**config.mk**
```make
export PLATFORM = asap7
export DESIGN_NAME = rom_bist_sig_ctrl
export DESIGN_NICKNAME = d
export VERILOG_FILES = /design/src/rtl/rom_bist_sig_ctrl.sv
export SDC_FILE = /design/constraint.sdc
export NUM_CORES = 1
export LEC_CHECK = 0
export BUFFER_PORTS_ARGS = -buffer_cell BUFx2_ASAP7_75t_R
export CORE_ASPECT_RATIO = 1.75
export CORE_UTILIZATION = 40
export CORNER = BC
export DETAILED_ROUTE_END_ITERATION = 10
export GPL_TIMING_DRIVEN = 1
export PLACE_DENSITY_LB_ADDON = 0.12
export SETUP_SLACK_MARGIN = 10.0
export SYNTH_ARGS = -nofsm -noshare
export SYNTH_HDL_FRONTEND = slang
export SYNTH_SLANG_ARGS = --single-unit
```
**constraint.sdc**
```tcl
# times in ps, capacitances in fF
create_clock -name BIST_CLK_ROM_IN -period 200 [get_ports BIST_CLK_ROM_IN]
set_clock_uncertainty 10 [all_clocks]
set_input_delay 20 -clock BIST_CLK_ROM_IN [delete_from_list [all_inputs] [get_ports BIST_CLK_ROM_IN]]
set_output_delay 20 -clock BIST_CLK_ROM_IN [all_outputs]
set_load 3 [all_outputs]
```
**src/rtl/rom_bist_sig_ctrl.sv**
```systemverilog
// ROM BIST initiator: sweeps every ROM word in ascending order, compacts the
// returned data into a MISR and compares it against a latched expected value.
module rom_bist_sig_ctrl #(
  parameter int                  ROM_ADDR   = 11,
  parameter int                  ROM_WORDS  = 2048,
  parameter int                  ROM_BITS   = 32,
  parameter int                  RD_LATENCY = 1,
  parameter int                  SETUP_CYC  = 4,
  parameter logic [ROM_BITS-1:0] MISR_POLY  = 32'h04C11DB7,
  parameter logic [ROM_BITS-1:0] MISR_SEED  = 32'hFFFFFFFF
) (
  input  logic                BIST_CLK_ROM_IN,
  input  logic                BIST_RST_ROM_B,
  input  logic                BIST_START,
  input  logic [ROM_BITS-1:0] BIST_EXP_SIG,
  output logic                BIST_ROM_ENABLE,
  output logic [ROM_ADDR-1:0] BIST_ADDR_ROM_IN,
  output logic                BIST_REN_ROM,
  input  logic [ROM_BITS-1:0] DATA_ROM_OUT,
  output logic                BIST_BUSY,
  output logic                BIST_DONE,
  output logic                BIST_PASS,
  output logic [ROM_BITS-1:0] BIST_SIG
);

  localparam int CW = $clog2(SETUP_CYC + RD_LATENCY + 1);
  localparam logic [CW-1:0]       SETUP_LAST = CW'(SETUP_CYC - 1);
  localparam logic [CW-1:0]       DRAIN_LAST = CW'(RD_LATENCY - 1);
  localparam logic [ROM_ADDR-1:0] ADDR_LAST  = ROM_ADDR'(ROM_WORDS - 1);

  typedef enum logic [2:0] {
    S_IDLE, S_SETUP, S_READ, S_DRAIN, S_CMP, S_DONE
  } state_t;

  state_t              r_state;
  state_t              w_nxt;
  logic [CW-1:0]       r_cnt;
  logic [CW-1:0]       w_cnt_nxt;
  logic [ROM_ADDR-1:0] r_addr;
  logic [ROM_ADDR-1:0] w_addr_nxt;
  logic                r_en;
  logic                r_ren;
  logic                r_busy;
  logic                r_done;
  logic                r_pass;
  logic [ROM_BITS-1:0] r_misr;
  logic [ROM_BITS-1:0] r_exp;
  logic [RD_LATENCY-1:0] r_vld;
  logic [RD_LATENCY:0]   w_vld_sh;
  logic                w_start;
  logic                w_en_nxt;
  logic                w_ren_nxt;
  logic                w_busy_nxt;
  logic                w_done_nxt;
  logic                w_upd;
  logic [ROM_BITS-1:0] w_misr_nxt;

  always_ff @(posedge BIST_CLK_ROM_IN or negedge BIST_RST_ROM_B) begin
    if (!BIST_RST_ROM_B) r_state <= S_IDLE;
    else                 r_state <= w_nxt;
  end

  // Terminal address is compared, never an overflow, so a full
  // 2^ROM_ADDR sweep ends exactly on the all-ones address.
  always_comb begin
    w_nxt = r_state;
    unique case (r_state)
      S_IDLE:  if (BIST_START) w_nxt = S_SETUP;
      S_DONE:  if (BIST_START) w_nxt = S_SETUP;
      S_SETUP: if (r_cnt == SETUP_LAST) w_nxt = S_READ;
      S_READ:  if (r_addr == ADDR_LAST) w_nxt = S_DRAIN;
      S_DRAIN: if (r_cnt == DRAIN_LAST) w_nxt = S_CMP;
      S_CMP:   w_nxt = S_DONE;
      default: w_nxt = S_IDLE;
    endcase
  end

  always_comb begin
    w_start    = (r_state == S_IDLE || r_state == S_DONE) && BIST_START;
    w_en_nxt   = w_nxt == S_SETUP || w_nxt == S_READ || w_nxt == S_DRAIN;
    w_ren_nxt  = w_nxt == S_READ;
    w_busy_nxt = w_en_nxt || w_nxt == S_CMP;
    w_done_nxt = w_nxt == S_DONE;
    w_addr_nxt = '0;
    if (r_state == S_READ && w_nxt == S_READ)
      w_addr_nxt = r_addr + 1'b1;
    w_cnt_nxt = '0;
    if (w_nxt == r_state && (r_state == S_SETUP || r_state == S_DRAIN))
      w_cnt_nxt = r_cnt + 1'b1;
    w_vld_sh   = {r_vld, r_ren};
    w_upd      = r_vld[RD_LATENCY-1];
    w_misr_nxt = {r_misr[ROM_BITS-2:0], 1'b0}
               ^ (r_misr[ROM_BITS-1] ? MISR_POLY : '0)
               ^ DATA_ROM_OUT;
  end

  // The signature register reads 0 out of reset and is seeded on run accept.
  always_ff @(posedge BIST_CLK_ROM_IN or negedge BIST_RST_ROM_B) begin
    if (!BIST_RST_ROM_B) begin
      r_cnt  <= '0;
      r_addr <= '0;
      r_en   <= 1'b0;
      r_ren  <= 1'b0;
      r_busy <= 1'b0;
      r_done <= 1'b0;
      r_pass <= 1'b0;
      r_vld  <= '0;
      r_misr <= '0;
      r_exp  <= '0;
    end else begin
      r_cnt  <= w_cnt_nxt;
      r_addr <= w_addr_nxt;
      r_en   <= w_en_nxt;
      r_ren  <= w_ren_nxt;
      r_busy <= w_busy_nxt;
      r_done <= w_done_nxt;
      r_vld  <= w_vld_sh[RD_LATENCY-1:0];
      if (w_start) begin
        r_exp  <= BIST_EXP_SIG;
        r_misr <= MISR_SEED;
        r_pass <= 1'b0;
      end else begin
        if (w_upd) r_misr <= w_misr_nxt;
        if (r_state == S_CMP) r_pass <= r_misr == r_exp;
      end
    end
  end

  assign BIST_ROM_ENABLE  = r_en;
  assign BIST_ADDR_ROM_IN = r_addr;
  assign BIST_REN_ROM     = r_ren;
  assign BIST_BUSY        = r_busy;
  assign BIST_DONE        = r_done;
  assign BIST_PASS        = r_pass;
  assign BIST_SIG         = r_misr;

endmodule

```
==> results.sh, run 1 <==
export IMPL_status="completed"
export IMPL_first_pass_iters=4
export IMPL_grt_busiest_layer="M3"
export IMPL_cts_buffers=9
export IMPL_cts_root_buf="BUFx4"
export IMPL_placed_area_um2=87.70
export IMPL_rows=65
export IMPL_antennaDiodeCount=0
export IMPL_period_needed_ps=198.7
export IMPL_whs_endpoint="BIST_SIG[31]"
export IMPL_drt_first_iter_violations=116
export IMPL_slew_violations=0
export IMPL_via_count=5492
export IMPL_final_area_um2=101.7
export IMPL_ys_types=24
export IMPL_drv_cap=0
export IMPL_cp_num_buf_inv=0
export IMPL_final_common_cell="BUFx2"
export IMPL_cts_tree="built"
export IMPL_cts_max_level=3
export IMPL_ys_seq_area_frac=0.4640
export IMPL_cpPeakStageDelay_ps=44
export IMPL_wl_per_cell_um=1.693
export IMPL_grt_overflow_total=0
export IMPL_ys_warn_count=1
export IMPL_synth_area_um2=71.08
export IMPL_r2r_setup_slack_ps=1
export IMPL_crit_top_cell="OR3x2"
export IMPL_powerDensity_nw_per_um2=28710
export IMPL_die_y_um=19.63
export IMPL_final_cell_mix="BUFx2 (231), DFFASRHQNx1 (87), TIEHIx1 (87)"
export IMPL_syn_mean_instance_area_um2=0.1481
export IMPL_clockBufferDepth=2
export IMPL_endpoint_kind="flip-flop"
export IMPL_power_leakage_nw=63.92
export IMPL_grt_pass1_wl_um=2576
export IMPL_setup_violations=0
export IMPL_postSynthCellCount=480
export IMPL_drt_antenna_violating_nets=0
export IMPL_port_buffers=114
export IMPL_dieArea_um2=237.1
export IMPL_crit_family="simple AND/OR/NAND/NOR gates"
export IMPL_clk_pin_slew_ps=21
export IMPL_cpMaxStageDelayCell="DFFASRHQNx1"
export IMPL_finalNonFillerCells=973
export IMPL_rsz0062_at_grt="true"
export IMPL_areaGrowthSynthToFinish_pct=43.01
export IMPL_dp_cells=812
export IMPL_coreArea_um2=176.3
export IMPL_start_kind="flip-flop"
export IMPL_finalHoldViolations=0
export IMPL_grt_max_degree=63
export IMPL_grtUsagem3=0.1935
export IMPL_die_w_um=12.08
export IMPL_drive_above_1_share=0.5196
export IMPL_ios=115
export IMPL_async_reset_ff_frac=1.000
export IMPL_gp_congestion=0.5223
export IMPL_worst_pin_slew_ps=118.4
export IMPL_r2r_cells=5
export IMPL_drt_vias_per_instance=5.644
export IMPL_worstPathArrival_ps=227
export IMPL_cp_required_ps=228
export IMPL_worst_setup_path_type="reg -> reg"
export IMPL_r2r_start="BIST_ADDR_ROM_IN[0]"
export IMPL_hpwlAfterDp_um=1153
export IMPL_ys_seq_elements=87
export IMPL_ir_drop_mv=8.577
export IMPL_hold_ws_ps=1.516
export IMPL_fin_tns_setup_ps=0
export IMPL_wl_m4_um=104
export IMPL_use_m2=0.1625
export IMPL_initial_core_util=0.4032
export IMPL_wirelength_um=1647
export IMPL_clk_latency_ps=51
export IMPL_clock_sinks=87
export IMPL_r2r_end="BIST_ADDR_ROM_IN[9]"
export IMPL_ys_flop_type="DFFASRHQNx1"
export IMPL_drc_errors=0
export IMPL_grt_util_all_layers=0.08402
export IMPL_worst_slew_margin_rel=0.6301
export IMPL_finalNetCount=905
export IMPL_drt_m2_wl_um=543
export IMPL_hold_class="in -> reg"
export IMPL_hp_start="DATA_ROM_OUT[31]"
export IMPL_path_cells="OR5x1 -> OR3x2 -> OR3x2 -> XNOR2x2 -> AND2x2"
export IMPL_min_period_over_period=0.9934
export IMPL_grt_use_m4=0.01850
export IMPL_whs_path_depth=4
export IMPL_crit_path_max_fanout=6
export IMPL_fin_util=0.5767
export IMPL_m3_wirelength_um=925
export IMPL_max_freq_ghz=5.033
export IMPL_grt_pass1_vias=5491
worst max path at each step:
stage,start,endpoint,depth (start not counted)
global placement,BIST_ADDR_ROM_IN[4],BIST_ADDR_ROM_IN[1],5
floorplan,BIST_ADDR_ROM_IN[1],BIST_ADDR_ROM_IN[9],5
detailed placement,BIST_ADDR_ROM_IN[4],BIST_ADDR_ROM_IN[1],5
finish,BIST_ADDR_ROM_IN[0],BIST_ADDR_ROM_IN[9],5
CTS,BIST_ADDR_ROM_IN[0],BIST_ADDR_ROM_IN[9],5
global route,BIST_ADDR_ROM_IN[1],BIST_ADDR_ROM_IN[9],5
layout make-up:
| cell class | instances | area (um2) |
|---|---|---|
| Timing Repair Buffer | 284 | 22.29 |
| Multi-Input combinational cell | 313 | 34.13 |
| Clock buffer | 12 | 1.560 |
| Tie cell | 87 | 3.805 |
| Tap cell | 130 | 3.791 |
| Sequential cell | 87 | 32.98 |
| Inverter | 56 | 2.479 |
| Fill cell | 959 | 74.62 |
| Clock inverter | 4 | 0.6124 |
report_power, final:
| group | leakage, nW | switching (mW) | total (mW) | internal, mW |
|---|---|---|---|---|
| Sequential | 10.6 | 0.139 | 0.906 | 0.767 |
| Combinational | 51.7 | 0.611 | 1.56 | 0.946 |
| Clock | 1.62 | 0.243 | 0.456 | 0.213 |
registers in the layout, summed over array words and instances (netlist names):
register          count
r_exp                32
r_vld                 1
BIST_SIG             32
BIST_ADDR_ROM_IN     11
r_state               3
BIST_PASS             1
r_cnt                 3
BIST_BUSY             1
BIST_REN_ROM          1
BIST_ROM_ENABLE       1
BIST_DONE             1
logic make-up after synthesis:
logic type	after synthesis	share of synthesized area
buf+inv	80	0.05908
xor+xnor	81	0.1828
other cells	1	0.0006154
simple gates	183	0.2308
compound gates	48	0.06277
flops	87	0.4640
layer usage:
| layer | vias up | share of wire |
|---|---|---|
| M5 | 0 | 0.044 |
| M4 | 79 | 0.063 |
| M2 | 3001 | 0.33 |
| M1 | 2126 | - |
| M7 | - | 0 |
| M3 | 286 | 0.56 |
| M6 | 0 | 0 |
stage by stage:
stage | setup WS (ps) | power (mW)
detailed placement | 1.698 | 2.372
finish | 1.326 | 2.918
floorplan | -10.69 | 2.052
CTS | -1.180 | 2.889
global route | -2.295 | 3.022
global placement | 4.185 | 2.371
cell usage after synthesis (8+ instances only):
cell type,instances,share of area
OR3x1,35,0.043
AND3x1,12,0.015
NOR2x1,67,0.082
AND2x2,36,0.044
NAND2x1,11,0.014
BUFx2,24,0.025
AO21x1,35,0.043
OA21x2,8,0.011
XOR2x2,34,0.077
XNOR2x2,47,0.11
DFFASRHQNx1,87,0.46
INVx1,56,0.034
tightest hold or removal path, delay by kind of cell:
family                    cells  cell delay, ps
xor gates and xnor gates      1              16
buffers and inverters         1              12
and+or+nand+nor               2              25
timing repair:
item / in CTS / in global routing
gates cloned: 1 / 4
resized for setup: 3 / 18
hold endpoints to repair: 136 / 8
hold buffers: 115 / 3
endpoints found under the setup margin: 13 / 41
setup buffers: 7 / 15
pin swaps: 13 / 12
Note: power is estimated with default switching activity, not from simulation.
==> inputs of run 2 (changes only) <==
--- a/config.mk
+++ b/config.mk
@@ -5,6 +5,7 @@
 export SDC_FILE = /design/constraint.sdc
 export NUM_CORES = 1
 export LEC_CHECK = 0
+export ABC_AREA = 1
 export BUFFER_PORTS_ARGS = -buffer_cell BUFx2_ASAP7_75t_R
 export CORE_ASPECT_RATIO = 1.75
 export CORE_UTILIZATION = 40
==> results.sh, run 2 <==
export IMPL_status="finished with violations"
export IMPL_violations="negative hold slack"
export IMPL_port_buffers=114
export IMPL_slew_violations=0
export IMPL_synthTopCellsByCount="DFFASRHQNx1 (87), INVx1 (53), NOR2x1 (51)"
export IMPL_fillCellCount=989
export IMPL_clockBufferDepth=2
export IMPL_finalHoldViolations=1
export IMPL_final_common_cell="BUFx2"
export IMPL_ys_types=26
export IMPL_power_leakage_nw=70.34
export IMPL_finalNetCount=957
export IMPL_fin_util=0.6001
export IMPL_synth_top_cell_area_share=0.4418
export IMPL_wl_per_cell_um=1.673
export IMPL_worst_slew_margin_rel=0.8235
export IMPL_min_period_over_period=0.9581
export IMPL_drt_first_iter_violations=90
export IMPL_antennaDiodeCount=0
export IMPL_worstPathArrival_ps=216
export IMPL_ys_seq_elements=87
export IMPL_cpPeakStageDelay_ps=54
export IMPL_cts_buffers=9
export IMPL_powerDensity_nw_per_um2=25660
export IMPL_final_cell_mix="BUFx2 (284), DFFASRHQNx1 (87), TIEHIx1 (87)"
export IMPL_drive_above_1_share=0.6141
export IMPL_clk_pin_slew_ps=21
export IMPL_async_reset_ff_frac=1.000
export IMPL_ys_seq_area_frac=0.4418
export IMPL_period_needed_ps=191.6
export IMPL_rsz0062_at_grt="true"
export IMPL_drv_cap=0
export IMPL_cts_max_level=3
export IMPL_syn_mean_instance_area_um2=0.1549
export IMPL_yosysMostFrequentCell="DFFASRHQNx1"
export IMPL_setup_violations=0
export IMPL_hold_ws_ps=-0.8208
export IMPL_die_y_um=20.07
export IMPL_die_w_um=12.33
export IMPL_ys_warn_count=1
export IMPL_start_kind="flip-flop"
export IMPL_areaGrowthSynthToFinish_pct=46.97
export IMPL_coreArea_um2=182.8
export IMPL_r2r_end="BIST_ADDR_ROM_IN[1]"
export IMPL_worst_setup_path_type="reg -> reg"
export IMPL_cts_root_buf="BUFx4"
export IMPL_dieArea_um2=247.4
export IMPL_startpoint="r_state[2]"
export IMPL_ir_drop_mv=8.880
export IMPL_first_pass_iters=4
export IMPL_initial_core_util=0.4083
export IMPL_postSynthCellCount=482
export IMPL_synth_area_um2=74.65
export IMPL_ios=115
export IMPL_wirelength_um=1716
export IMPL_grt_max_degree=31
export IMPL_hold_class="in -> async"
export IMPL_via_count=5594
export IMPL_worst_pin_slew_ps=56.49
export IMPL_ys_top_cells_by_area="DFFASRHQNx1 (44%), XNOR2x2 (7.9%), XOR2x2 (7.9%)"
export IMPL_grt_overflow_total=0
export IMPL_drc_errors=0
export IMPL_ys_flop_type="DFFASRHQNx1"
export IMPL_r2r_setup_slack_ps=8
export IMPL_path_cells="NAND2x2 -> BUFx6f -> NOR2x2 -> NAND2x2 -> NAND3x2 -> NOR2x2 -> NAND2x2 -> BUFx6f -> NOR2x2"
export IMPL_synth_top_area_cell="DFFASRHQNx1"
export IMPL_grt_util_all_layers=0.08637
export IMPL_cp_required_ps=225
export IMPL_rows=66
export IMPL_hpwlAfterDp_um=1226
export IMPL_crit_path_max_fanout=5
export IMPL_clock_sinks=87
export IMPL_gp_congestion=0.5359
export IMPL_cpMaxStageDelayCell="DFFASRHQNx1"
export IMPL_r2r_cells=9
export IMPL_endpoint_kind="flip-flop"
export IMPL_grt_pass1_vias=5859
export IMPL_r2r_start="r_state[2]"
export IMPL_clk_latency_ps=49
export IMPL_max_freq_ghz=5.219
export IMPL_drt_vias_per_instance=5.452
export IMPL_grt_pass1_wl_um=2749
export IMPL_drt_antenna_violating_nets=0
export IMPL_cts_tree="built"
## run 2: cell count changes after synthesis, sizes merged, moves of 10 or more
cell,delta
NAND2,+34
XNOR2,-10
OR3,-38
OAI21,+30
AND2,-31
OA21,+25
## run 2: worst max path at each step
| stage | cells after the start | slack, ps | to |
|---|---|---|---|
| after floorplan | 9 | 4 | BIST_ADDR_ROM_IN[0] |
| after global placement | 8 | 3 | BIST_ADDR_ROM_IN[10] |
| after detailed placement | 8 | -1 | BIST_ADDR_ROM_IN[10] |
| after CTS | 9 | 6 | BIST_ADDR_ROM_IN[4] |
| after global routing | 9 | 1 | BIST_ADDR_ROM_IN[1] |
| final | 9 | 8 | BIST_ADDR_ROM_IN[1] |
## run 2: through the flow
step / power, mW / setup TNS (ps) / cell area, um2 / std cells / setup WS [ps]
finish: 2.816 / 0 / 109.7 / 1026 / 8.388
global route: 2.913 / 0 / 109.7 / 1026 / 1.439
CTS: 2.832 / 0 / 108.7 / 1020 / 6.255
detailed placement: 2.308 / -4.109 / 92.83 / 824 / -1.294
global placement: 2.295 / 0 / 92.83 / 824 / 2.840
floorplan: 2.009 / 0 / 80.42 / 568 / 4.244
## run 2: repair_timing
item / 4_1_cts / 5_1_grt
resized for setup: 18 / 12
cloned: 2 / 3
setup endpoints to repair: 62 / 60
setup buffers: 10 / 3
endpoints found under the hold margin: 120 / 0
pin swaps: 10 / 6
hold buffers: 169 / 0
## run 2: layer usage
metal | part of all wire | wire length, um | GRT usage | up-vias
M1 | - | - | - | 2228
M2 | 0.32 | 545 | 0.1570 | 3074
M3 | 0.57 | 986 | 0.2014 | 220
M4 | 0.057 | 98 | 0.02069 | 72
M5 | 0.050 | 86 | 0.03706 | 0
M6 | 0 | 0 | 0 | 0
M7 | 0 | 0 | 0 | -
## run 2: layout make-up
cell class                      count  area, um2  share of cell area
Multi-Input combinational cell    316      38.80              0.3536
Sequential cell                    87      32.98              0.3006
Timing Repair Buffer              331      25.88              0.2359
Tap cell                          132      3.849             0.03508
Tie cell                           87      3.805             0.03468
Inverter                           58      2.668             0.02432
Clock buffer                       13      1.575             0.01435
Clock inverter                      2     0.1604            0.001462
## run 2: power breakdown
group          internal, mW  switching [mW]  leakage, nW
Sequential            0.760           0.190         10.6
Combinational         0.858           0.584         58.4
Clock                 0.198           0.225         1.38
## run 2: worst max-delay path: cells and delay by family (launching register included)
kind                   cells  cell delay, ps
buffers and inverters      2              32
DFF                        1              54
and+or+nand+nor            7              76
## run 2: cell families (layout without fill, tap and decap cells)
group	Yosys count	count (layout)	share of synthesized area
and+or+nand+nor	124	125	0.1639
other	1	87	0.0005859
xor gates and xnor gates	74	74	0.1590
DFF	87	87	0.4418
AOI/OAI and AO/OA	117	117	0.1654
buffers and inverters	79	404	0.06934
==> inputs of run 3 (changes only) <==
--- a/config.mk
+++ b/config.mk
@@ -14,6 +14,7 @@
 export GPL_TIMING_DRIVEN = 1
 export PLACE_DENSITY_LB_ADDON = 0.12
 export SETUP_SLACK_MARGIN = 10.0
+export SLEW_MARGIN = 0
 export SYNTH_ARGS = -nofsm -noshare
 export SYNTH_HDL_FRONTEND = slang
 export SYNTH_SLANG_ARGS = --single-unit
==> constraint.sdc (replaced) <==
# times in ps, capacitances in fF
create_clock -name BIST_CLK_ROM_IN -period 158 [get_ports BIST_CLK_ROM_IN]
set_clock_uncertainty 10 [all_clocks]
set_input_delay 15.8 -clock BIST_CLK_ROM_IN [delete_from_list [all_inputs] [get_ports BIST_CLK_ROM_IN]]
set_output_delay 15.8 -clock BIST_CLK_ROM_IN [all_outputs]
set_load 3 [all_outputs]
==> results.sh, run 3 (synthesis gave the netlist of run 2 again) <==
export IMPL_port_buffers=114
export IMPL_seq_power_share=0.240
export IMPL_clock_sinks=87
export IMPL_worst_setup_path_type="reg -> reg"
export IMPL_p_switching_mw=1.465
export IMPL_grt_pass1_vias=6557
export IMPL_crit_family="simple AND/OR/NAND/NOR gates"
export IMPL_first_pass_iters=4
export IMPL_grt_overflow_total=0
export IMPL_setup_violations=89
export IMPL_coreArea_um2=182.8
export IMPL_hold_ws_ps=0.8953
export IMPL_fillCellCount=865
export IMPL_hpwlAfterDp_um=1235
export IMPL_drt_vias_per_instance=5.317
export IMPL_use_m2=0.1673
export IMPL_clockBufferDepth=2
export IMPL_cp_required_ps=181
export IMPL_cts_root_buf="BUFx4"
export IMPL_ios=115
export IMPL_slew_violations=0
export IMPL_dp_slack_ps=-32.01
export IMPL_min_period_over_period=1.210
export IMPL_path_cells="NAND2x2 -> AND3x1 -> AND2x4 -> INVx5 -> BUFx6f -> OA21x2 -> OAI21x1"
export IMPL_finalNetCount=1093
export IMPL_grtUsagem3=0.2265
export IMPL_cts_max_level=3
export IMPL_postLayoutSetupSlackWorst_ps=-33.25
export IMPL_drc_errors=0
export IMPL_cpPeakStageDelay_ps=53
export IMPL_wirelength_um=1838
export IMPL_ir_drop_mv=18.36
export IMPL_drv_cap=0
export IMPL_worstPathArrival_ps=214
export IMPL_fin_tns_setup_ps=-2346
export IMPL_drive_above_1_share=0.6761
export IMPL_power_mw=4.502
export IMPL_antennaDiodeCount=0
export IMPL_p_int_mw=3.037
export IMPL_max_freq_ghz=5.229
export IMPL_status="finished with violations"
export IMPL_die_w_um=12.33
export IMPL_cp_num_buf_inv=2
export IMPL_endpoint_kind="flip-flop"
export IMPL_grt_max_degree=47
export IMPL_violations="negative setup slack"
export IMPL_initial_core_util=0.4083
export IMPL_grt_busiest_layer="M3"
export IMPL_drt_first_iter_violations=92
export IMPL_dieArea_um2=247.4
export IMPL_hold_class="in -> async"
export IMPL_grt_use_m4=0.02200
export IMPL_pwr_share_comb=0.643
export IMPL_worst_pin_slew_ps=103.9
export IMPL_power_leakage_nw=84.88
export IMPL_wl_per_cell_um=1.584
export IMPL_crit_path_max_fanout=7
export IMPL_areaGrowthSynthToFinish_pct=66.09
export IMPL_finalHoldViolations=0
export IMPL_grt_pass1_wl_um=2985
export IMPL_fin_util=0.6782
export IMPL_p_sw_frac=0.3254
export IMPL_period_needed_ps=191.2
export IMPL_drt_antenna_violating_nets=0
export IMPL_via_count=6168
export IMPL_start_kind="flip-flop"
export IMPL_cpMaxStageDelayCell="DFFASRHQNx1"
export IMPL_clk_latency_ps=48
export IMPL_cts_buffers=9
export IMPL_powerDensity_nw_per_um2=36310
export IMPL_clk_pin_slew_ps=19
export IMPL_pwr_share_clk=0.117
export IMPL_final_common_cell="BUFx2"
export IMPL_worst_slew_margin_rel=0.6754
export IMPL_die_y_um=20.07
export IMPL_final_cell_mix="BUFx2 (258), BUFx3 (145), DFFASRHQNx1 (87), TIEHIx1 (87), BUFx6f (61)"
export IMPL_rsz0062_at_grt="true"
export IMPL_gp_congestion=0.5291
export IMPL_cts_tree="built"
export IMPL_grt_util_all_layers=0.09399
export IMPL_rows=66
run 3: cell types whose count changed in the layout (fill, tap and decap cells not counted), sizes merged:
cell and delta:
BUF +137, INV -2, AND2 -1
run 3: power groups by stage:
stage / clock network, mW / registers, mW / logic, mW
after floorplan: 0 / 1.17 / 1.37
after global placement: 0 / 1.11 / 2.01
after detailed placement: 0 / 1.11 / 2.02
after CTS: 0.534 / 1.08 / 2.84
after global routing: 0.560 / 1.09 / 2.99
final: 0.529 / 1.08 / 2.89
run 3: path summary, 6_finish.rpt:
path / start / to / slack [ps] / cells past startpoint
hold / removal: BIST_RST_ROM_B / r_exp[29] / 0.9 / 5
setup / recovery: r_state[2] / BIST_SIG[5] / -33 / 7
hold reg to reg: BIST_REN_ROM / r_vld / 25 / 1
setup reg to reg: r_state[2] / BIST_SIG[5] / -33 / 7
max in group asynchronous: BIST_RST_ROM_B / r_cnt[1] / 77 / 6
min in group BIST_CLK_ROM_IN: DATA_ROM_OUT[31] / BIST_SIG[31] / 2 / 5
run 3: tightest hold or removal path: stages:
cell	delay, ps
BUFx2	10
BUFx2	11
BUFx2	11
BUFx2	14
BUFx6f	19
run 3: area by class of cell:
type	count	area, um2	area share
clock buffer	13	1.677	0.01352
sequential	87	32.98	0.2660
tie	87	3.805	0.03069
timing repair buffer	468	41.23	0.3325
inverter	58	3.295	0.02658
multi-input combinational	315	37.15	0.2996
tap	132	3.849	0.03104
run 3: metrics by stage:
step,std cells,cell area [um2]
2_1_floorplan,568,79.34
3_3_place_gp,887,97.67
3_5_place_dp,887,97.67
4_1_cts,1140,121.8
5_1_grt,1160,124.0
6_report,1160,124.0
run 3: metal layers:
layer,share of wire,up-vias,wire (um)
M4,0.068,71,125
M2,0.31,3332,576
M1,-,2497,-
M5,0.045,0,82
M6,0,0,0
M7,0,-,0
M3,0.57,268,1054
run 3: what timing repair did:
item	in CTS	in global routing
pin swaps	8	4
hold endpoints to repair	152	3
setup endpoints to repair	128	130
hold buffers	186	3
setup buffers	53	18
cloned	2	1
gates resized for setup	143	10
